The PDK used here is ASAP7 with modified .lib files: the timing, capacitance and power values were changed, while the .lef, .gds and wire RC files are unchanged. All results below are for the modified .lib, and differ from what the original PDK gives.

### src/rtl/four_by_four_ram_arb_pkg.sv
// four_by_four_ram_arb_pkg: shared state encoding and RAM op constants for the 4x4 RAM arbiter
package four_by_four_ram_arb_pkg;
  typedef enum logic [2:0] {IDLE, SETUP, STROBE, VSETUP, VSTROBE, DONE} state_e;
  localparam logic RD = 1'b1;
  localparam logic WR = 1'b0;
  localparam int CNT_W = 4;
endpackage

### src/rtl/four_by_four_ram_arbiter_rr_arb2.sv
// rr_arb2: two-way round-robin arbiter; one-hot grant, pointer remembers the last served port
module rr_arb2 (
  input  logic       clk,
  input  logic       rst,
  input  logic [1:0] req,
  input  logic       en,
  output logic [1:0] gnt
);
  logic last_q, last_d;
  always_comb begin
    gnt = &req ? (last_q ? 2'b01 : 2'b10) : req;
    last_d = en && |req ? gnt[1] : last_q;
  end
  always_ff @(posedge clk) last_q <= rst ? 1'b1 : last_d;
endmodule

### src/rtl/four_by_four_ram_arbiter.sv
// four_by_four_ram_arbiter: two-port setup/strobe/hold access sequencer for the unclocked 4x4 RAM.
// Define RAM_ARB_WR_VERIFY_EN to read back every write and flag mismatches on verify_err.
module four_by_four_ram_arbiter
  import four_by_four_ram_arb_pkg::*;
#(
  parameter int ADDR_W = 2,
  parameter int DATA_W = 4,
  parameter int STROBE_CYCLES = 1
) (
  input  logic              clk,
  input  logic              rst,
  input  logic              req0,
  input  logic              req1,
  input  logic              rd_wr0,
  input  logic              rd_wr1,
  input  logic [ADDR_W-1:0] addr0,
  input  logic [ADDR_W-1:0] addr1,
  input  logic [DATA_W-1:0] wr_data0,
  input  logic [DATA_W-1:0] wr_data1,
  output logic              gnt0,
  output logic              gnt1,
  output logic              done0,
  output logic              done1,
  output logic [DATA_W-1:0] rsp_data,
  output logic              verify_err,
  output logic              mem_en,
  output logic              rd_wr,
  output logic [ADDR_W-1:0] addr,
  output logic [DATA_W-1:0] wr_data,
  input  logic [DATA_W-1:0] rd_data
);
  localparam logic [CNT_W-1:0] CNT_LOAD = CNT_W'(STROBE_CYCLES - 1);
  state_e state_q, state_d;
  logic win_q, win_d, op_q, op_d, mem_en_q, mem_en_d, rd_wr_q, rd_wr_d, fin;
  logic [ADDR_W-1:0] addr_q, addr_d;
  logic [DATA_W-1:0] wr_data_q, wr_data_d, rsp_q, rsp_d;
  logic [CNT_W-1:0] cnt_q, cnt_d;
  logic [1:0] arb_gnt, gnt_q, gnt_d, done_q, done_d;
`ifdef RAM_ARB_WR_VERIFY_EN
  logic verr_q, verr_d;
`endif
  rr_arb2 u_arb (.clk(clk), .rst(rst), .req({req1, req0}), .en(state_q == IDLE), .gnt(arb_gnt));
  assign fin = cnt_q == '0;
  always_comb begin
    state_d = state_q;
    win_d = win_q;
    op_d = op_q;
    addr_d = addr_q;
    wr_data_d = wr_data_q;
    cnt_d = fin ? cnt_q : cnt_q - CNT_W'(1);
    mem_en_d = 1'b0;
    rd_wr_d = rd_wr_q;
    rsp_d = rsp_q;
    gnt_d = 2'b00;
`ifdef RAM_ARB_WR_VERIFY_EN
    verr_d = 1'b0;
`endif
    case (state_q)
      IDLE: begin
        rd_wr_d = RD;
        if (|arb_gnt) begin
          state_d = SETUP;
          win_d = arb_gnt[1];
          gnt_d = arb_gnt;
          op_d = arb_gnt[1] ? rd_wr1 : rd_wr0;
          addr_d = arb_gnt[1] ? addr1 : addr0;
          wr_data_d = arb_gnt[1] ? wr_data1 : wr_data0;
          rd_wr_d = op_d;
        end
      end
      SETUP: begin
        state_d = STROBE;
        mem_en_d = 1'b1;
        cnt_d = CNT_LOAD;
      end
      STROBE: begin
        mem_en_d = !fin;
        if (fin) begin
          rsp_d = op_q == RD ? rd_data : rsp_q;
`ifdef RAM_ARB_WR_VERIFY_EN
          state_d = op_q == RD ? DONE : VSETUP;
          rd_wr_d = RD;
`else
          state_d = DONE;
`endif
        end
      end
`ifdef RAM_ARB_WR_VERIFY_EN
      VSETUP: begin
        state_d = VSTROBE;
        mem_en_d = 1'b1;
        cnt_d = CNT_LOAD;
      end
      VSTROBE: begin
        mem_en_d = !fin;
        if (fin) begin
          rsp_d = rd_data;
          verr_d = rd_data != wr_data_q;
          state_d = DONE;
        end
      end
`endif
      DONE: begin
        state_d = IDLE;
        rd_wr_d = RD;
      end
      default: state_d = IDLE;
    endcase
    done_d = state_d == DONE ? {win_q, !win_q} : 2'b00;
  end
  always_ff @(posedge clk) begin
    if (rst) begin
      state_q <= IDLE;
      win_q <= 1'b0;
      op_q <= RD;
      mem_en_q <= 1'b0;
      rd_wr_q <= RD;
      addr_q <= '0;
      wr_data_q <= '0;
      rsp_q <= '0;
      cnt_q <= '0;
      gnt_q <= 2'b00;
      done_q <= 2'b00;
`ifdef RAM_ARB_WR_VERIFY_EN
      verr_q <= 1'b0;
`endif
    end else begin
      state_q <= state_d;
      win_q <= win_d;
      op_q <= op_d;
      mem_en_q <= mem_en_d;
      rd_wr_q <= rd_wr_d;
      addr_q <= addr_d;
      wr_data_q <= wr_data_d;
      rsp_q <= rsp_d;
      cnt_q <= cnt_d;
      gnt_q <= gnt_d;
      done_q <= done_d;
`ifdef RAM_ARB_WR_VERIFY_EN
      verr_q <= verr_d;
`endif
    end
  end
  assign {gnt1, gnt0} = gnt_q;
  assign {done1, done0} = done_q;
  assign rsp_data = rsp_q;
  assign mem_en = mem_en_q;
  assign rd_wr = rd_wr_q;
  assign addr = addr_q;
  assign wr_data = wr_data_q;
`ifdef RAM_ARB_WR_VERIFY_EN
  assign verify_err = verr_q;
`else
  assign verify_err = 1'b0;
`endif
endmodule

### config.mk
export PLATFORM = asap7
export DESIGN_NAME = four_by_four_ram_arbiter
export DESIGN_NICKNAME = d
export VERILOG_FILES = /design/src/rtl/four_by_four_ram_arb_pkg.sv /design/src/rtl/four_by_four_ram_arbiter_rr_arb2.sv /design/src/rtl/four_by_four_ram_arbiter.sv
export SDC_FILE = /design/constraint.sdc
export NUM_CORES = 1
export LEC_CHECK = 0
export ABC_AREA = 1
export ABC_CLOCK_PERIOD_IN_PS = 650
export BUFFER_PORTS_ARGS = -buffer_cell BUFx2_ASAP7_75t_R
export CELL_PAD_IN_SITES_DETAIL_PLACEMENT = 0
export CELL_PAD_IN_SITES_GLOBAL_PLACEMENT = 1
export CORE_ASPECT_RATIO = 1.2
export CORE_UTILIZATION = 44
export CORNER = WC
export DETAILED_ROUTE_END_ITERATION = 10
export HOLD_SLACK_MARGIN = 6.0
export PLACE_DENSITY = 0.89
export SETUP_SLACK_MARGIN = 5.0
export SYNTH_ARGS = -nofsm -noshare
export SYNTH_HDL_FRONTEND = slang
export SYNTH_SLANG_ARGS = --single-unit
export WC_NLDM_LIB_FILES = /design/modified/asap7sc7p5t_AO_RVT_SS_nldm_211120.lib /design/modified/asap7sc7p5t_INVBUF_RVT_SS_nldm_220122.lib /design/modified/asap7sc7p5t_OA_RVT_SS_nldm_211120.lib /design/modified/asap7sc7p5t_SIMPLE_RVT_SS_nldm_211120.lib /design/modified/asap7sc7p5t_SEQ_RVT_SS_nldm_220123.lib
### constraint.sdc
# times in ps, capacitances in fF
create_clock -name clk -period 650 [get_ports clk]
set_clock_uncertainty 5 [all_clocks]
set_input_delay 32.5 -clock clk [delete_from_list [all_inputs] [get_ports clk]]
set_output_delay 32.5 -clock clk [all_outputs]
set_load 5 [all_outputs]
### asap7_excerpts/config.mk
# Some lines of asap7/config.mk
# A value set with ?= is a default, which the design's own settings replace.
export DONT_USE_CELLS          = *x1p*_ASAP7* *xp*_ASAP7*
export DONT_USE_CELLS          += SDF* ICG*
export IO_PLACER_H             ?= M4
export IO_PLACER_V             ?= M5
export PLACE_DENSITY ?= 0.60
export MIN_ROUTING_LAYER       ?= M2
export MIN_CLK_ROUTING_LAYER   ?= M4
export MAX_ROUTING_LAYER       ?= M7
### asap7_excerpts/tech.lef
# Some lines of asap7/lef/asap7_tech_1x_201209.lef
LAYER M2
  TYPE ROUTING ;
  DIRECTION HORIZONTAL ;
  WIDTH 0.018 ;
  PITCH 0.045 0.036 ;
END M2
LAYER M3
  TYPE ROUTING ;
  DIRECTION VERTICAL ;
  PITCH 0.036 ;
  WIDTH 0.018 ;
END M3
LAYER M4
  TYPE ROUTING ;
  DIRECTION HORIZONTAL ;
  PITCH 0.048 ;
  WIDTH 0.024 ;
END M4
LAYER M5
  TYPE ROUTING ;
  DIRECTION VERTICAL ;
  PITCH 0.048 ;
  WIDTH 0.024 ;
END M5
LAYER M6
  TYPE ROUTING ;
  DIRECTION HORIZONTAL ;
  PITCH 0.064 ;
  WIDTH 0.032 ;
END M6
LAYER M7
  TYPE ROUTING ;
  DIRECTION VERTICAL ;
  PITCH 0.064 ;
  WIDTH 0.032 ;
  TYPE ROUTING ;
  DIRECTION VERTICAL ;
END M7
# Some lines of asap7/lef/asap7sc7p5t_28_R_1x_220121a.lef
SITE asap7sc7p5t
  CLASS CORE ;
  SIZE 0.054 BY 0.270 ;
END asap7sc7p5t
### asap7_excerpts/setRC.tcl
# Some lines of asap7/setRC.tcl
# kohm/um and fF/um, for estimates until the routed wires are extracted.
set_layer_rc -layer M2 -resistance 4.62311E-02 -capacitance 1.84542E-01
set_layer_rc -layer M3 -resistance 3.63251E-02 -capacitance 1.53955E-01
set_layer_rc -layer M4 -resistance 2.03083E-02 -capacitance 1.89434E-01
set_layer_rc -layer M5 -resistance 1.93005E-02 -capacitance 1.71593E-01
set_layer_rc -layer M6 -resistance 1.18619E-02 -capacitance 1.76146E-01
set_layer_rc -layer M7 -resistance 1.25311E-02 -capacitance 1.47030E-01
set_wire_rc -signal -resistance 3.23151E-02 -capacitance 1.73323E-01
set_wire_rc -clock -resistance 5.13971E-02 -capacitance 1.44549E-01
### asap7_excerpts/modified/cells.lib
/* Modified .lib (not the original ASAP7 values) */
/* An excerpt, not the whole library; the values are the modified ones that the flow read. It holds,
   for a selection of cell families, the type with the most instances after synthesis of run 1. It
   also covers part of the worst setup path after synthesis of run 1. Some of that path's arcs have
   their delay table, with only the index points near the path's slews and loads. Further tables are
   examples, with their first few index points only. Units and nominal conditions, the same in each
   file, are given once. Other cells, attributes and tables are omitted. */
/* /design/modified/asap7sc7p5t_AO_RVT_SS_nldm_211120.lib (modified) */
library (asap7sc7p5t_AO_RVT_SS_nldm_211120) {
  delay_model : table_lookup;
  capacitive_load_unit (1,ff);
  leakage_power_unit : "1pW";
  time_unit : "1ps";
  voltage_unit : "1V";
  nom_voltage : 0.63;
  lu_table_template (delay_template_7x7_x1) {
    variable_1 : input_net_transition;
    variable_2 : total_output_net_capacitance;
  }
  cell (AOI21x1_ASAP7_75t_R) {
    area : 0.11664;
    leakage_power () {
      value : 994.824;
    }
    pin (Y) {
      direction : output;
      function : "(!A1 * !B) + (!A2 * !B)";
      timing () {
        related_pin : "A1";
        timing_sense : negative_unate;
        timing_type : combinational;
        cell_rise (delay_template_7x7_x1) {
          index_1 ("5, 10, 20");
          index_2 ("0.36, 0.72");
          values ( \
            "20.2348, 24.3645", \
            "22.2321, 26.392", \
            "26.0121, 30.3751" \
          );
        }
      }
    }
    pin (A1) {
      direction : input;
      capacitance : 0.813265;
    }
    pin (A2) {
      direction : input;
      capacitance : 0.699428;
    }
    pin (B) {
      direction : input;
      capacitance : 0.842417;
    }
  }
}
/* /design/modified/asap7sc7p5t_INVBUF_RVT_SS_nldm_220122.lib (modified) */
library (asap7sc7p5t_INVBUF_RVT_SS_nldm_211120) {
  lu_table_template (delay_template_7x7_x1) {
    variable_1 : input_net_transition;
    variable_2 : total_output_net_capacitance;
  }
  cell (BUFx3_ASAP7_75t_R) {
    area : 0.08748;
    leakage_power () {
      value : 1499.29;
    }
    pin (Y) {
      direction : output;
      function : "A";
      timing () {
        related_pin : "A";
        timing_sense : positive_unate;
        timing_type : combinational;
        cell_fall (delay_template_7x7_x1) {
          index_1 ("5, 10, 20");
          index_2 ("1.44, 2.88, 5.76");
          values ( \
            "23.8265, 27.0606, 32.4975", \
            "25.3747, 28.6258, 34.0404", \
            "28.8829, 32.1372, 37.5652" \
          );
        }
      }
    }
    pin (A) {
      direction : input;
      capacitance : 0.68174;
    }
  }
  cell (INVx1_ASAP7_75t_R) {
    area : 0.04374;
    leakage_power () {
      value : 473.796;
    }
    pin (Y) {
      direction : output;
      function : "!A";
      timing () {
        related_pin : "A";
        timing_sense : negative_unate;
        timing_type : combinational;
        cell_rise (delay_template_7x7_x1) {
          index_1 ("5, 10");
          index_2 ("0.72, 1.44");
          values ( \
            "16.9906, 25.0058", \
            "20.0164, 28.0869" \
          );
        }
      }
    }
    pin (A) {
      direction : input;
      capacitance : 0.561403;
    }
  }
}
/* /design/modified/asap7sc7p5t_OA_RVT_SS_nldm_211120.lib (modified) */
library (asap7sc7p5t_OA_RVT_SS_nldm_211120) {
  lu_table_template (delay_template_7x7_x1) {
    variable_1 : input_net_transition;
    variable_2 : total_output_net_capacitance;
  }
  cell (OAI21x1_ASAP7_75t_R) {
    area : 0.11664;
    leakage_power () {
      value : 1470.09;
    }
    pin (Y) {
      direction : output;
      function : "(!A1 * !A2) + (!B)";
      timing () {
        related_pin : "A1";
        timing_sense : negative_unate;
        timing_type : combinational;
        cell_rise (delay_template_7x7_x1) {
          index_1 ("5, 10");
          index_2 ("0.72, 1.44, 2.88");
          values ( \
            "17.8323, 23.3502, 34.2166", \
            "19.497, 24.9887, 35.9332" \
          );
        }
      }
    }
    pin (A1) {
      direction : input;
      capacitance : 0.935698;
    }
    pin (A2) {
      direction : input;
      capacitance : 0.795674;
    }
    pin (B) {
      direction : input;
      capacitance : 1.06248;
    }
  }
}
/* /design/modified/asap7sc7p5t_SIMPLE_RVT_SS_nldm_211120.lib (modified) */
library (asap7sc7p5t_SIMPLE_RVT_SS_nldm_211120) {
  lu_table_template (delay_template_7x7_x1) {
    variable_1 : input_net_transition;
    variable_2 : total_output_net_capacitance;
  }
  power_lut_template (power_template_7x7_x1) {
    variable_1 : input_transition_time;
    variable_2 : total_output_net_capacitance;
  }
  cell (AND2x2_ASAP7_75t_R) {
    area : 0.08748;
    leakage_power () {
      value : 1535.75;
    }
    pin (Y) {
      direction : output;
      function : "(A * B)";
      timing () {
        related_pin : "A";
        timing_sense : positive_unate;
        timing_type : combinational;
        cell_fall (delay_template_7x7_x1) {
          index_1 ("20, 40");
          index_2 ("1.44, 2.88, 5.76");
          values ( \
            "39.441, 44.8103, 53.8717", \
            "47.8119, 53.1611, 62.2581" \
          );
        }
      }
      internal_power () {
        related_pin : "B";
        rise_power (power_template_7x7_x1) {
          index_1 ("5, 10, 20");
          index_2 ("1.44, 2.88");
          values ( \
            "0.240207, 0.250674", \
            "0.237269, 0.247042", \
            "0.231126, 0.240178" \
          );
        }
      }
    }
    pin (A) {
      direction : input;
      capacitance : 0.371422;
    }
    pin (B) {
      direction : input;
      capacitance : 0.407022;
    }
  }
  cell (NAND2x1_ASAP7_75t_R) {
    area : 0.08748;
    leakage_power () {
      value : 448.756;
    }
    pin (Y) {
      direction : output;
      function : "(!A) + (!B)";
    }
    pin (A) {
      direction : input;
      capacitance : 0.841658;
    }
    pin (B) {
      direction : input;
      capacitance : 0.841244;
    }
  }
  cell (NAND2x2_ASAP7_75t_R) {
    area : 0.1458;
    pin (Y) {
      direction : output;
      function : "(!A) + (!B)";
      timing () {
        related_pin : "B";
        timing_sense : negative_unate;
        timing_type : combinational;
        cell_rise (delay_template_7x7_x1) {
          index_1 ("20, 40, 80");
          index_2 ("5.76, 11.52");
          values ( \
            "43.6502, 69.0695", \
            "53.6993, 78.9751", \
            "71.871, 99.382" \
          );
        }
      }
    }
    pin (A) {
      direction : input;
      capacitance : 1.63001;
    }
    pin (B) {
      direction : input;
      capacitance : 1.73896;
    }
  }
  cell (NOR2x1_ASAP7_75t_R) {
    area : 0.08748;
    leakage_power () {
      value : 825.043;
    }
    pin (Y) {
      direction : output;
      function : "(!A * !B)";
      internal_power () {
        related_pin : "B";
        rise_power (power_template_7x7_x1) {
          index_1 ("5, 10");
          index_2 ("0.72, 1.44, 2.88");
          values ( \
            "0.252479, 0.256153, 0.258171", \
            "0.245709, 0.250117, 0.253804" \
          );
        }
      }
    }
    pin (A) {
      direction : input;
      capacitance : 0.78037;
    }
    pin (B) {
      direction : input;
      capacitance : 0.793193;
    }
  }
  cell (NOR2x2_ASAP7_75t_R) {
    area : 0.1458;
    pin (Y) {
      direction : output;
      function : "(!A * !B)";
      timing () {
        related_pin : "B";
        timing_sense : negative_unate;
        timing_type : combinational;
        cell_rise (delay_template_7x7_x1) {
          index_1 ("10, 20, 40");
          index_2 ("1.44, 2.88");
          values ( \
            "14.0491, 18.9565", \
            "17.0117, 21.9099", \
            "21.1576, 27.6183" \
          );
        }
      }
    }
    pin (A) {
      direction : input;
      capacitance : 1.50241;
    }
    pin (B) {
      direction : input;
      capacitance : 1.59959;
    }
  }
  cell (TIELOx1_ASAP7_75t_R) {
    area : 0.04374;
    leakage_power () {
      value : 0.911661;
    }
    pin (L) {
      direction : output;
      function : "0";
    }
  }
  cell (XNOR2x2_ASAP7_75t_R) {
    area : 0.16038;
    leakage_power () {
      value : 2361.57;
    }
    pin (Y) {
      direction : output;
      function : "(A * B) + (!A * !B)";
      timing () {
        related_pin : "A";
        timing_sense : positive_unate;
        timing_type : combinational;
        when : "B";
        cell_rise (delay_template_7x7_x1) {
          index_1 ("5, 10");
          index_2 ("1.44, 2.88, 5.76");
          values ( \
            "38.6711, 45.8078, 58.1389", \
            "40.276, 47.4152, 59.7475" \
          );
        }
      }
    }
    pin (A) {
      direction : input;
      capacitance : 0.956322;
    }
    pin (B) {
      direction : input;
      capacitance : 0.910318;
    }
  }
}
/* /design/modified/asap7sc7p5t_SEQ_RVT_SS_nldm_220123.lib (modified) */
library (asap7sc7p5t_SEQ_RVT_SS_nldm_220123) {
  lu_table_template (delay_template_7x7) {
    variable_1 : input_net_transition;
    variable_2 : total_output_net_capacitance;
  }
  power_lut_template (passive_power_template_7x1) {
    variable_1 : input_transition_time;
  }
  cell (DFFHQNx1_ASAP7_75t_R) {
    area : 0.2916;
    leakage_power () {
      value : 1668.57;
    }
    pin (QN) {
      direction : output;
      function : "IQN";
      timing () {
        related_pin : "CLK";
        timing_sense : non_unate;
        timing_type : rising_edge;
        cell_fall (delay_template_7x7) {
          index_1 ("5, 10, 20");
          index_2 ("0.72, 1.44, 2.88");
          values ( \
            "86.1791, 96.5644, 112.912", \
            "88.4453, 98.8251, 115.189", \
            "92.9688, 103.349, 119.701" \
          );
        }
      }
    }
    pin (CLK) {
      direction : input;
      capacitance : 0.482369;
      internal_power () {
        when : "(!D * !QN)";
        fall_power (passive_power_template_7x1) {
          index_1 ("5, 10");
          values ( \
            "0.546075, 0.543531" \
          );
        }
      }
    }
    pin (D) {
      direction : input;
      capacitance : 0.566704;
    }
    ff (IQN,IQNN) {
      clocked_on : "CLK";
      next_state : "!D";
    }
  }
}
# results with the modified .lib
# After elaboration in Yosys (flattened, before gate mapping)

Index checks and enable logic that the tools add are counted.
Widths: inputs -> output; s select.

Flip-flop bits (word level): 26
Input bits: 22
Output and inout port bits: 17
Logic and storage cells: 45

Add/sub/neg operators: 1
Eq/ne operators: 4
Mux-type cells: 11
Bitwise gates (word level): 3
Reduce and logical (&&, ||, !) cells: 14

Operators by type and width:

| operator            | number |
|---|---|
| $pmux 3 s3          | 1 |
| $reduce_or 2->1     | 4 |
| $eq 3x3->1 const B  | 2 |
| $mux 2              | 3 |
| $mux 3              | 2 |
| $logic_not 4->1     | 1 |
| $mux 4              | 1 |
| $pmux 1 s2          | 2 |
| $reduce_and 2->1    | 2 |
| $sub 4x1->4 const B | 1 |
| $eq 3x1->1 const B  | 1 |
| $eq 3x2->1 const B  | 1 |
| $logic_not 3->1     | 1 |
| $not 1->1           | 3 |
| $reduce_and 3->1    | 1 |
| $reduce_or 3->1     | 1 |
| $logic_not 1->1     | 2 |
| $mux 1              | 2 |
| $reduce_bool 2->1   | 1 |
| $logic_and 1x1->1   | 1 |

# Longest topological paths before layout

Gate-level depths: netlist of run 1.

Word-level depth: 8
Depth in mapped cells: 6
Depth with buffers taken out: 6

# By module

A second synthesis of run 1 with hierarchy kept.

Cell total of the unflattened synthesis: 160
Area, all modules: 20.354 sq um

By module, submodules not included:

| module                   | times used | cells each | area each (sq um) | seq. area each (sq um) |
|---|---|---|---|---|
| four_by_four_ram_arbiter | 1          | 149        | 19.158            | 7.290 |
| rr_arb2                  | 1          | 11         | 1.196             | 0.292 |

# Worst setup path before layout of run 1

Ideal clock, no wire load.

Path kind: reg-to-reg
Start point: reg state_q[1]
End point: reg op_q
Data arrival time: 317.8 ps
Path slack: 291.5 ps
Stages on the path, launching flop included: 7
Path through: DFFHQNx1 > AND3x1 > BUFx3 > NAND2x2 > NOR2x1 > AND2x2 > NOR2x2

Word-level cells in the longest chain between the ends: 2

RTL lines:

| element                           | line                            | text |
|---|---|---|
| start: declaration                | four_by_four_ram_arbiter.sv:33  | `state_e state_q, state_d;` |
| start signal: assignment          | four_by_four_ram_arbiter.sv:128 | `state_q <= state_d;` |
| $logic_not 3->1                   | four_by_four_ram_arbiter.sv:58  | `case (state_q)` |
| $reduce_and 2->1 (no source line) | n/a                             |  |
| end signal: assignment            | four_by_four_ram_arbiter.sv:130 | `op_q <= op_d;` |
| end: declaration                  | four_by_four_ram_arbiter.sv:34  | `logic win_q, win_d, op_q, op_d, mem_en_q, mem_en_d, rd_wr_q, rd_wr_d, fin;` |

Every way passes these cells.
A chain may end at the register's enable or synchronous reset.

# Final worst setup path of run 1

Start point: reg u_arb.last_q
End point: reg u_arb.last_q

Word-level cells in the longest chain between the ends: 2

RTL lines:

| element                  | line                                   | text |
|---|---|---|
| start: declaration       | four_by_four_ram_arbiter_rr_arb2.sv:9  | `logic last_q, last_d;` |
| start signal: assignment | four_by_four_ram_arbiter_rr_arb2.sv:14 | `always_ff @(posedge clk) last_q <= rst ? 1'b1 : last_d;` |
| $mux 2 (2 in a row)      | four_by_four_ram_arbiter_rr_arb2.sv:11 | `gnt = &req ? (last_q ? 2'b01 : 2'b10) : req;` |

Every way passes these cells.

# Cells and area after synthesis of run 1, for the excerpt's cell types

Instances and area:

| library cell                 | number | total area (sq um) |
|---|---|---|
| INVx1                        | 34     | 1.487 |
| DFFHQNx1                     | 26     | 7.582 |
| NOR2x1                       | 22     | 1.925 |
| AND2x2                       | 21     | 1.837 |
| OAI21x1                      | 12     | 1.400 |
| NOR2x2                       | 5      | 0.729 |
| NAND2x1                      | 4      | 0.350 |
| NAND2x2                      | 3      | 0.437 |
| BUFx3                        | 3      | 0.262 |
| XNOR2x2                      | 2      | 0.321 |
| AOI21x1                      | 1      | 0.117 |
| TIELOx1                      | 1      | 0.044 |
| types not in the excerpt (7) | 28     | 3.047 |
| total                        | 162    | 19.537 |

# Slew, load and delay along the worst setup path after synthesis of run 1

Ideal clock, no wire load.

Path kind: reg-to-reg
Launch clock arrival: 0.0 ps

Arc by arc:

| library cell | timing arc | edge in and out | input transition (ps) | load capacitance (fF) | cell delay (ps) |
|---|---|---|---|---|---|
| DFFHQNx1     | CLK to QN  | rise to fall    | 0.0                   | 1.80                  | 98.4 |
| AND3x1       | C to Y     | fall to fall    | 54.8                  | 0.68                  | 42.0 |
| BUFx3        | A to Y     | fall to fall    | 15.2                  | 4.71                  | 33.9 |
| NAND2x2      | B to Y     | fall to rise    | 22.2                  | 7.84                  | 53.9 |
| NOR2x1       | B to Y     | rise to fall    | 92.9                  | 0.82                  | 31.3 |
| AND2x2       | A to Y     | fall to fall    | 31.0                  | 1.60                  | 44.7 |
| NOR2x2       | B to Y     | fall to rise    | 18.6                  | 0.57                  | 13.6 |

Data arrival time: 317.8 ps
Required time: 609.3 ps
Path slack: 291.5 ps

# results with the modified .lib
==> results.md, run 1 <==
* WP data arrival at 494 ps
* Setup TNS at 0 ps
* Worst Hold End: wr_data[3]$_SDFFE_PP0P_
* H-tree level count at 1
* Port Buffers at 37
* Max Root-Sink Buffers at 2
* Routability cong. at 0.5075
* Top-count cell post-synth: INVx1
* Share of layout cells above drive strength 1 at 0.4419
* Fill count at between 200 and 250
* Die boundary width at 8.082 um
* Antenna-violating nets left at 0
* Hold_sp: wr_data1[3]
* Routed vias at ~1,300
* Synth Register Bits at 26
* Reg2reg start: u_arb.last_q$_SDFFE_PP1P_
* Max Freq at 2406 MHz
* CTS tree: done
* Area contributors post-synth: DFFHQNx1 (39%), NOR2x1 (9.9%), AND2x2 (9.4%)
* Final number of setup-violating endpoints at 0
* Worst hold slack at ~13 ps
* WL M3 at approximately 150 um
* Vias/cell at between 4 and 5
* Final Critical Period at slightly above 400 ps
* DRT M2 WL at between 100 and 150 um
* Slew @ Worst Pin at 204.1 ps
* Final Hold Fails at 0
* First-iteration detailed-routing DRC count at 16
* Reg2Reg Depth at 5
* Synth cell count leaders: INVx1 (34), DFFHQNx1 (26), NOR2x1 (22)
* Setup Slack @ Placement at about 240 ps
* Die ar. at between 70 and 80 um2
* ANT cells at 0
* Post-route DRC violation count at 0
* FF-to-FF setup slack at 234 ps
* Largest net degree at the start of global routing at 17
* Core Box Area at around 42 um2
* PwrDens at 4200 nW/um2
* Slew Limit Fails at 0
* Number of core rows at 26
* 1st-pass router iterations at 2
* Synth top area share at 0.3881
* Worst Path Required at 729 ps
* Cell leakage power at 172.8 nW
* First-pass GRT wire length at roughly 520 um
* Critical Path Fanout Max at 16
* Distinct cells, synth at 19
* Final cell count without fillers at 267
* Post-Synthesis Net Count at 184
* Worst-Skew Late Latency at about 73 ps
* Async set or reset register ratio after synthesis at 0
* Cell Area, Synth at 19.54 um2
* Mapped Cells at approximately 160
* CTS Hold Bufs at 16
* WS Path Type: reg2reg
* DP Wirelength at about 250 um
* Wire per inst at 1.090 um
* Yosys Warn Count at 1
* HP Class: in2reg
* Number of cells on the worst hold path at 5
* Inst Count DP at between 200 and 250
* Initial Utilization at 0.4602
* I/O pin total at 39
* WL M4 at between 20 and 25 um
* Cell type with the largest total area after synthesis: DFFHQNx1
* GRT overflow at 0
* CP startpoint kind: flop
* Post-synthesis sequential area ratio at 0.3881
* Die height at 9.298 um
* Vias in the first global route at 1,308
* Area delta synth->final at 27.84%
* Reg-to-Reg End: u_arb.last_q$_SDFFE_PP1P_
* Slack of the critical path at ~230 ps
* RSZ-0062 raised after global routing: false
* Root buffer selected by CTS: BUFx2
* Rel. slew slack at 0.3621
* Status: completed
* Total track usage at 0.05267
* Worst vdd ir at approximately 0.89 mV
* Crit end category: flop
* Number of setup buffers added after CTS at 0
* Final period util at 0.6395
* Synth Area per Inst at ~0.12 um2
* Clock transition at the registers of the reported paths at 67 ps
* Main synth FF type: DFFHQNx1
* Max-Cap Viols at 0
* CTS Buf Count at 3
* Resize count post-CTS at 0
* Final wirelength at a little under 300 um
* Clk sinks at 26
* Post-layout nets at between 200 and 250
logic make-up (layout without fill, tap and decap cells):
| kind of cell | Yosys count | count (layout) | share of synthesized area |
|---|---|---|---|
| and+or+nand+nor | 73 | 73 | 0.3843 |
| buffers and inverters | 43 | 96 | 0.1090 |
| DFF | 26 | 26 | 0.3881 |
| AOI/OAI and AO/OA | 17 | 17 | 0.1000 |
| xor gates and xnor gates | 2 | 2 | 0.01642 |
| other | 1 | 1 | 0.002239 |
metal layers:
layer	share of wire	vias to the layer above	GRT usage
M1	-	582	-
M5	0.062	0	0.03270
M4	0.079	19	0.01845
M7	0	-	0
M6	0	0	0
M2	0.35	599	0.09318
M3	0.51	57	0.1122
final cells by class:
type                            count  area (um2)  area share
Multi-Input combinational cell     92       9.783      0.3917
Sequential cell                    26       7.582      0.3036
Inverter                           38       1.720     0.06889
Tie cell                            1     0.04374    0.001751
Clock buffer                        4      0.3937     0.01576
Tap cell                           52       1.516     0.06071
Timing Repair Buffer               54       3.937      0.1576
where the power goes:
| group | total [mW] | switching (mW) | internal (mW) |
|---|---|---|---|
| clock | 0.0208 | 0.0112 | 0.00952 |
| combinational | 0.0320 | 0.0163 | 0.0156 |
| sequential | 0.0521 | 0.00128 | 0.0508 |
worst max path at each step:
stage,startpoint,end,slack [ps],depth (start not counted)
floorplan,state_q[1]$_SDFF_PP0_,op_q$_SDFFE_PP1P_,292,6
global placement,u_arb.last_q$_SDFFE_PP1P_,u_arb.last_q$_SDFFE_PP1P_,249,5
detailed placement,u_arb.last_q$_SDFFE_PP1P_,u_arb.last_q$_SDFFE_PP1P_,236,5
CTS,u_arb.last_q$_SDFFE_PP1P_,u_arb.last_q$_SDFFE_PP1P_,232,5
global route,u_arb.last_q$_SDFFE_PP1P_,u_arb.last_q$_SDFFE_PP1P_,214,5
finish,u_arb.last_q$_SDFFE_PP1P_,u_arb.last_q$_SDFFE_PP1P_,234,5
flip-flops by register name, summed over array words and instances, names as in the netlist, 2 cells and up:
register  flops
state_q       3
addr          2
wr_data       4
done_q        2
rsp_data      4
cnt_q         4
gnt_q         2
through the flow:
stage | power (mW) | instance area [um2] | util
after floorplan | 0.07886 | 19.54 | -
after global placement | 0.08436 | 23.34 | 0.5498
after detailed placement | 0.08485 | 23.34 | 0.5498
after CTS | 0.1056 | 24.90 | 0.5865
after global routing | 0.1081 | 24.98 | 0.5883
final | 0.1049 | 24.98 | 0.5883
layout by cell type, fill, tap and decap left out, drive strengths merged:
cell	count
OAI22	1
DFFHQN	26
AO21	1
NAND2	7
NOR3	9
AND3	9
AOI21	1
INV	38
AND2	21
NOR2	27
XNOR2	2
OAI21	12
BUF	58
TIELO	1
OA21	2
critical path, stage by stage, from the launching register on:
cell and delay [ps]:
DFFHQNx1 123, OAI21x1 111, INVx2 50, NAND2x1 60, AND2x2 56, NAND2x2 19
No activity file was read; power rests on OpenSTA's default activity.
==> run 2, diff against run 1 <==
--- a/config.mk
+++ b/config.mk
@@ -6,16 +6,16 @@
 export NUM_CORES = 1
 export LEC_CHECK = 0
 export ABC_AREA = 1
-export ABC_CLOCK_PERIOD_IN_PS = 650
+export ABC_CLOCK_PERIOD_IN_PS = 335
 export BUFFER_PORTS_ARGS = -buffer_cell BUFx2_ASAP7_75t_R
 export CELL_PAD_IN_SITES_DETAIL_PLACEMENT = 0
 export CELL_PAD_IN_SITES_GLOBAL_PLACEMENT = 1
 export CORE_ASPECT_RATIO = 1.2
-export CORE_UTILIZATION = 44
+export CORE_UTILIZATION = 37
 export CORNER = WC
 export DETAILED_ROUTE_END_ITERATION = 10
 export HOLD_SLACK_MARGIN = 6.0
-export PLACE_DENSITY = 0.89
+export PLACE_DENSITY = 0.8
 export SETUP_SLACK_MARGIN = 5.0
 export SYNTH_ARGS = -nofsm -noshare
 export SYNTH_HDL_FRONTEND = slang
==> constraint.sdc (replaced) <==
# times in ps, capacitances in fF
create_clock -name clk -period 335 [get_ports clk]
set_clock_uncertainty 5 [all_clocks]
set_input_delay 16.75 -clock clk [delete_from_list [all_inputs] [get_ports clk]]
set_output_delay 16.75 -clock clk [all_outputs]
set_load 5 [all_outputs]
# results with the modified .lib
==> results.md, run 2 (synthesis results as in run 1) <==
* Rel. slew slack at 0.7148 (was 0.3621)
* Vias in the first global route at 1,378 (was 1,308)
* I/O pin total at 39 (unchanged)
* Area delta synth->final at 44.18% (was 27.84%)
* Core Box Area at 51.58 um2 (was 42.46 um2)
* Worst-Skew Late Latency at 73 ps (about the same)
* RSZ-0062 raised after global routing: true (was false)
* Routed vias at 1,345 (was 1,257)
* Slew @ Worst Pin at 91.26 ps (was 204.1 ps)
* Post-route DRC violation count at 0 (unchanged)
* Worst vdd ir at 1.526 mV (was 0.8865 mV)
* WP data arrival at 405 ps (was 494 ps)
* Hold_sp: rd_data[1] (was wr_data1[3])
* Setup TNS at -303.0 ps (was 0 ps)
* GRT overflow at 0 (unchanged)
* DP Wirelength at 244.2 um (was 250.1 um)
* Vias/cell at 4.498 (was 4.708)
* Max Root-Sink Buffers at 2 (unchanged)
* Largest net degree at the start of global routing at 14 (was 17)
* Commonest cells after routing, fill and taps aside: BUFx2 (76), INVx1 (33), DFFHQNx1 (26) (was BUFx2 (57), INVx1 (34), DFFHQNx1 (26))
* CTS Buf Count at 3 (unchanged)
* Port Buffers at 37 (unchanged)
* Top sig layer: M5 (unchanged)
* Final wirelength at 317 um (was 291 um)
* Status: complete, but fails checks (was completed)
* Multi-input logic area at 10.76 um2 (was 9.783 um2)
* WL M4 at 30 um (was 23 um)
* Failing checks: negative setup slack
* Clk sinks at 26 (unchanged)
* CTS tree: done (unchanged)
* FF-to-FF setup slack at -28 ps (was 234 ps)
* ANT cells at 0 (unchanged)
* Critical Path Fanout Max at 6 (was 16)
* Final period util at 1.084 (was 0.6395)
* Max-Cap Viols at 0 (unchanged)
* First-pass GRT wire length at 551 um (was 523 um)
* Slew Limit Fails at 0 (unchanged)
* WS Path Type: reg2reg (unchanged)
* H-tree level count at 1 (unchanged)
* Final Critical Period at 363.3 ps (was 415.7 ps)
* 1st-pass router iterations at 2 (unchanged)
* Crit end category: flop (unchanged)
* DRT M2 WL at 108 um (was 102 um)
* Post-layout nets at 265 (was 238)
* Commonest non-fill, non-tap cell in the layout: BUFx2 (unchanged)
* Initial Utilization at 0.3787 (was 0.4602)
* Setup crit start: state_q[1]$_SDFF_PP0_ (was u_arb.last_q$_SDFFE_PP1P_)
* HP Class: in2reg (unchanged)
* FF+latch area at 7.582 um2 (unchanged)
* Worst Path Required at 377 ps (was 729 ps)
* Fill count at 286 (was 229)
* Wire per inst at 1.060 um (was 1.090 um)
* Die ar. at 85.98 um2 (was 75.15 um2)
* Final Power at 0.2063 mW (was 0.1049 mW)
* Routability cong. at 0.4996 (was 0.5075)
* Die boundary width at 8.633 um (was 8.082 um)
* Post-route cell area at 28.17 um2 (was 24.98 um2)
* Reg2reg start: state_q[1]$_SDFF_PP0_ (was u_arb.last_q$_SDFFE_PP1P_)
* Clock transition at the registers of the reported paths at 65 ps (was 67 ps)
* Max Freq at 2753 MHz (was 2406 MHz)
* Final number of setup-violating endpoints at 15 (was 0)
* Number of core rows at 29 (was 26)
* WL M3 at 162 um (was 147 um)
* PwrDens at 7324 nW/um2 (was 4200 nW/um2)
* Slack of the critical path at -28.27 ps (was 234.3 ps)
* First-iteration detailed-routing DRC count at 13 (was 16)
* Share of layout cells above drive strength 1 at 0.5394 (was 0.4419)
* Total track usage at 0.04947 (was 0.05267)
* Final Hold Fails at 0 (unchanged)
* Antenna-violating nets left at 0 (unchanged)
* Cell leakage power at 203.6 nW (was 172.8 nW)
* DP Area at 24.83 um2 (was 23.34 um2)
* Root buffer selected by CTS: BUFx2 (unchanged)
* Die height at 9.960 um (was 9.298 um)
* CP startpoint kind: flop (unchanged)
* Worst hold slack at 10.95 ps (was 12.94 ps)
==> run 2: where the power goes <==
group          switching [mW]  internal (mW)
sequential            0.00280         0.0986
combinational          0.0347         0.0402
clock                  0.0209        0.00891
total                  0.0584          0.148
==> run 2: critical path: stages, from the launching register on <==
cell and delay (ps):
DFFHQNx1 138, AND3x4 68, NAND2x2 39, BUFx6f 40, NOR3x1 27, NOR2x2 18
==> run 2: layer usage <==
layer,track usage,vias to the layer above
M6,0,0
M3,0.1078,54
M2,0.08495,640
M4,0.02542,19
M7,0,-
M1,-,632
M5,0.02252,0
==> run 2: worst paths after layout <==
kind	end	depth (start not counted)
setup / recovery	wr_data[1]$_SDFFE_PP0P_	5
setup reg to reg	wr_data[1]$_SDFFE_PP0P_	5
hold reg to reg	cnt_q[3]$_SDFFE_PP0N_	2
hold / removal	rsp_data[1]$_SDFFE_PP0P_	5
==> run 2: repair_timing <==
| action | in CTS | in global routing |
|---|---|---|
| resized for setup | 9 | 9 |
| hold buffers | 24 | 1 |
| setup buffers | 4 | 1 |
| endpoints found under the setup margin | 20 | 23 |
| pin swaps | 2 | 12 |
| hold endpoints to repair | 18 | 2 |
==> run 2: area by class of cell <==
type,instances,share of cell area
Sequential cell,26,0.2692
Timing Repair Buffer,81,0.2179
Clock buffer,3,0.007764
Tie cell,1,0.001553
Multi-Input combinational cell,92,0.3820
Tap cell,58,0.06004
Inverter,38,0.06159
==> run 2: stage by stage <==
stage	setup slack, ps	cells	util
2_1_floorplan	-22.87	162	-
3_3_place_gp	-18.08	266	0.4813
3_5_place_dp	-21.78	266	0.4813
4_1_cts	-22.47	297	0.5314
5_1_grt	-42.27	299	0.5461
6_report	-28.27	299	0.5461
==> run 3, diff against run 2 <==
--- a/config.mk
+++ b/config.mk
@@ -6,16 +6,16 @@
 export NUM_CORES = 1
 export LEC_CHECK = 0
 export ABC_AREA = 1
-export ABC_CLOCK_PERIOD_IN_PS = 335
+export ABC_CLOCK_PERIOD_IN_PS = 463
 export BUFFER_PORTS_ARGS = -buffer_cell BUFx2_ASAP7_75t_R
 export CELL_PAD_IN_SITES_DETAIL_PLACEMENT = 0
 export CELL_PAD_IN_SITES_GLOBAL_PLACEMENT = 1
 export CORE_ASPECT_RATIO = 1.2
-export CORE_UTILIZATION = 37
+export CORE_UTILIZATION = 44
 export CORNER = WC
 export DETAILED_ROUTE_END_ITERATION = 10
 export HOLD_SLACK_MARGIN = 6.0
-export PLACE_DENSITY = 0.8
+export PLACE_DENSITY = 0.89
 export SETUP_SLACK_MARGIN = 5.0
 export SYNTH_ARGS = -nofsm -noshare
 export SYNTH_HDL_FRONTEND = slang
==> constraint.sdc (replaced) <==
# times in ps, capacitances in fF
create_clock -name clk -period 463 [get_ports clk]
set_clock_uncertainty 5 [all_clocks]
set_input_delay 23.15 -clock clk [delete_from_list [all_inputs] [get_ports clk]]
set_output_delay 23.15 -clock clk [all_outputs]
set_load 5 [all_outputs]
# results with the modified .lib
==> results.md, run 3 (synthesis results as in run 1) <==
* Routed vias at 1,331 (was 1,345)
* Number of core rows at 26 (was 29)
* Initial Utilization at 0.4602 (was 0.3787)
* Hold_sp: wr_data1[0] (was rd_data[1])
* HP Class: in2reg (unchanged)
* RSZ-0062 raised after global routing: false (was true)
* Rel. slew slack at 0.3806 (was 0.7148)
* Critical Path Fanout Max at 9 (was 6)
* Final number of setup-violating endpoints at 0 (was 15)
* Final period util at 0.8930 (was 1.084)
* Final Critical Period at 413.4 ps (was 363.3 ps)
* Root buffer selected by CTS: BUFx2 (unchanged)
* Slew Limit Fails at 0 (unchanged)
* Post-layout nets at 245 (was 265)
* First-pass GRT wire length at 547 um (was 551 um)
* CP startpoint kind: flop (unchanged)
* Die height at 9.298 um (was 9.960 um)
* Share of layout cells above drive strength 1 at 0.4595 (was 0.5394)
* CTS Buf Count at 3 (unchanged)
* WP data arrival at 468 ps (was 405 ps)
* Slew @ Worst Pin at 198.2 ps (was 91.26 ps)
* Setup crit start: state_q[2]$_SDFF_PP0_ (was state_q[1]$_SDFF_PP0_)
* Area delta synth->final at 30.45% (was 44.18%)
* Max Freq at 2419 MHz (was 2753 MHz)
* Number of cells on the worst hold path at 5 (unchanged)
* Routability cong. at 0.5068 (was 0.4996)
* PwrDens at 5876 nW/um2 (was 7324 nW/um2)
* CTS Hold Bufs at 23 (was 24)
* Crit end category: flop (unchanged)
* Core Box Area at 42.46 um2 (was 51.58 um2)
* FF-to-FF setup slack at 50 ps (was -28 ps)
* Reg-to-Reg End: gnt_q[0]$_SDFF_PP0_ (was wr_data[1]$_SDFFE_PP0P_)
* Resize count post-CTS at 0 (was 9)
* Port Buffers at 37 (unchanged)
* Post-route cell area at 25.49 um2 (was 28.17 um2)
* Cell leakage power at 177.8 nW (was 203.6 nW)
* I/O pin total at 39 (unchanged)
* Die ar. at 75.15 um2 (was 85.98 um2)
* H-tree level count at 1 (unchanged)
* Reg2reg start: state_q[2]$_SDFF_PP0_ (was state_q[1]$_SDFF_PP0_)
* Post-route DRC violation count at 0 (unchanged)
* Final wirelength at 321 um (was 317 um)
* Clk sinks at 26 (unchanged)
* Status: completed (was complete, but fails checks)
* 1st-pass router iterations at 4 (was 2)
* ANT cells at 0 (unchanged)
* GRT overflow at 0 (unchanged)
* Commonest non-fill, non-tap cell in the layout: BUFx2 (unchanged)
* Max Root-Sink Buffers at 2 (unchanged)
* DP Area at 23.42 um2 (was 24.83 um2)
* Vias in the first global route at 1,384 (was 1,378)
* Clock transition at the registers of the reported paths at 68 ps (was 65 ps)
* DP Wirelength at 259.5 um (was 244.2 um)
* CTS tree: done (unchanged)
* Wire per inst at 1.172 um (was 1.060 um)
* Worst-Skew Late Latency at 73 ps (about the same)
* Vias/cell at 4.858 (was 4.498)
* Final Hold Fails at 0 (unchanged)
* Total track usage at 0.05659 (was 0.04947)
* Die boundary width at 8.082 um (was 8.633 um)
* Reg2Reg Depth at 5 (unchanged)
* Largest net degree at the start of global routing at 15 (was 14)
* Worst Hold End: wr_data[0]$_SDFFE_PP0P_ (was rsp_data[1]$_SDFFE_PP0P_)
* First-iteration detailed-routing DRC count at 31 (was 13)
* WS Path Type: reg2reg (unchanged)
* Number of setup buffers added after CTS at 0 (was 4)
* Max-Cap Viols at 0 (unchanged)
* Antenna-violating nets left at 0 (unchanged)
* Setup TNS at 0 ps (was -303.0 ps)
* Commonest cells after routing, fill and taps aside: BUFx2 (64), INVx1 (34), DFFHQNx1 (26) (was BUFx2 (76), INVx1 (33), DFFHQNx1 (26))
* Worst vdd ir at 1.359 mV (was 1.526 mV)
* Worst Path Required at 518 ps (was 377 ps)
[run 3: how the worst max path moves through the flow]
stage	to	slack, ps
global placement	op_q$_SDFFE_PP1P_	79
global route	gnt_q[0]$_SDFF_PP0_	35
floorplan	op_q$_SDFFE_PP1P_	105
CTS	gnt_q[0]$_SDFF_PP0_	49
detailed placement	op_q$_SDFFE_PP1P_	71
finish	gnt_q[0]$_SDFF_PP0_	50
[run 3: stage by stage]
stage	util	worst slack [ps]	hold slack (ps)	instances	total power [mW]
2_1_floorplan	-	104.5	21.49	162	0.1107
3_3_place_gp	0.5515	79.06	54.37	247	0.1183
3_5_place_dp	0.5515	71.43	56.09	247	0.1190
4_1_cts	0.6003	48.99	9.194	274	0.1504
5_1_grt	0.6003	34.91	9.086	274	0.1538
6_report	0.6003	49.56	9.025	274	0.1498
[run 3: worst max-delay path, stage by stage, from the launching register on]
cell      delay [ps]
DFFHQNx1         128
AND3x1            90
NAND2x2           71
NOR2x1            31
AND3x1            47
BUFx2             26
[run 3: layout make-up]
class                           count  area, um2
Clock buffer                        4     0.3937
Fill cell                         240      16.97
Inverter                           38      1.720
Multi-Input combinational cell     92      9.783
Sequential cell                    26      7.582
Tap cell                           52      1.516
Tie cell                            1    0.04374
Timing Repair Buffer               61      4.447
[run 3: where the power goes]
part           leakage, nW  total, mW  switching (mW)  internal, mW
combinational          137     0.0469          0.0235        0.0233
sequential            37.8     0.0733         0.00185        0.0714
clock                 3.25     0.0296          0.0162        0.0134
total                  178      0.150          0.0415         0.108
[run 3: layer usage]
layer | wire, um | GRT usage
M6 | 0 | 0
M5 | 19 | 0.03500
M2 | 105 | 0.08725
M4 | 27 | 0.02333
M7 | 0 | 0
M3 | 169 | 0.1290
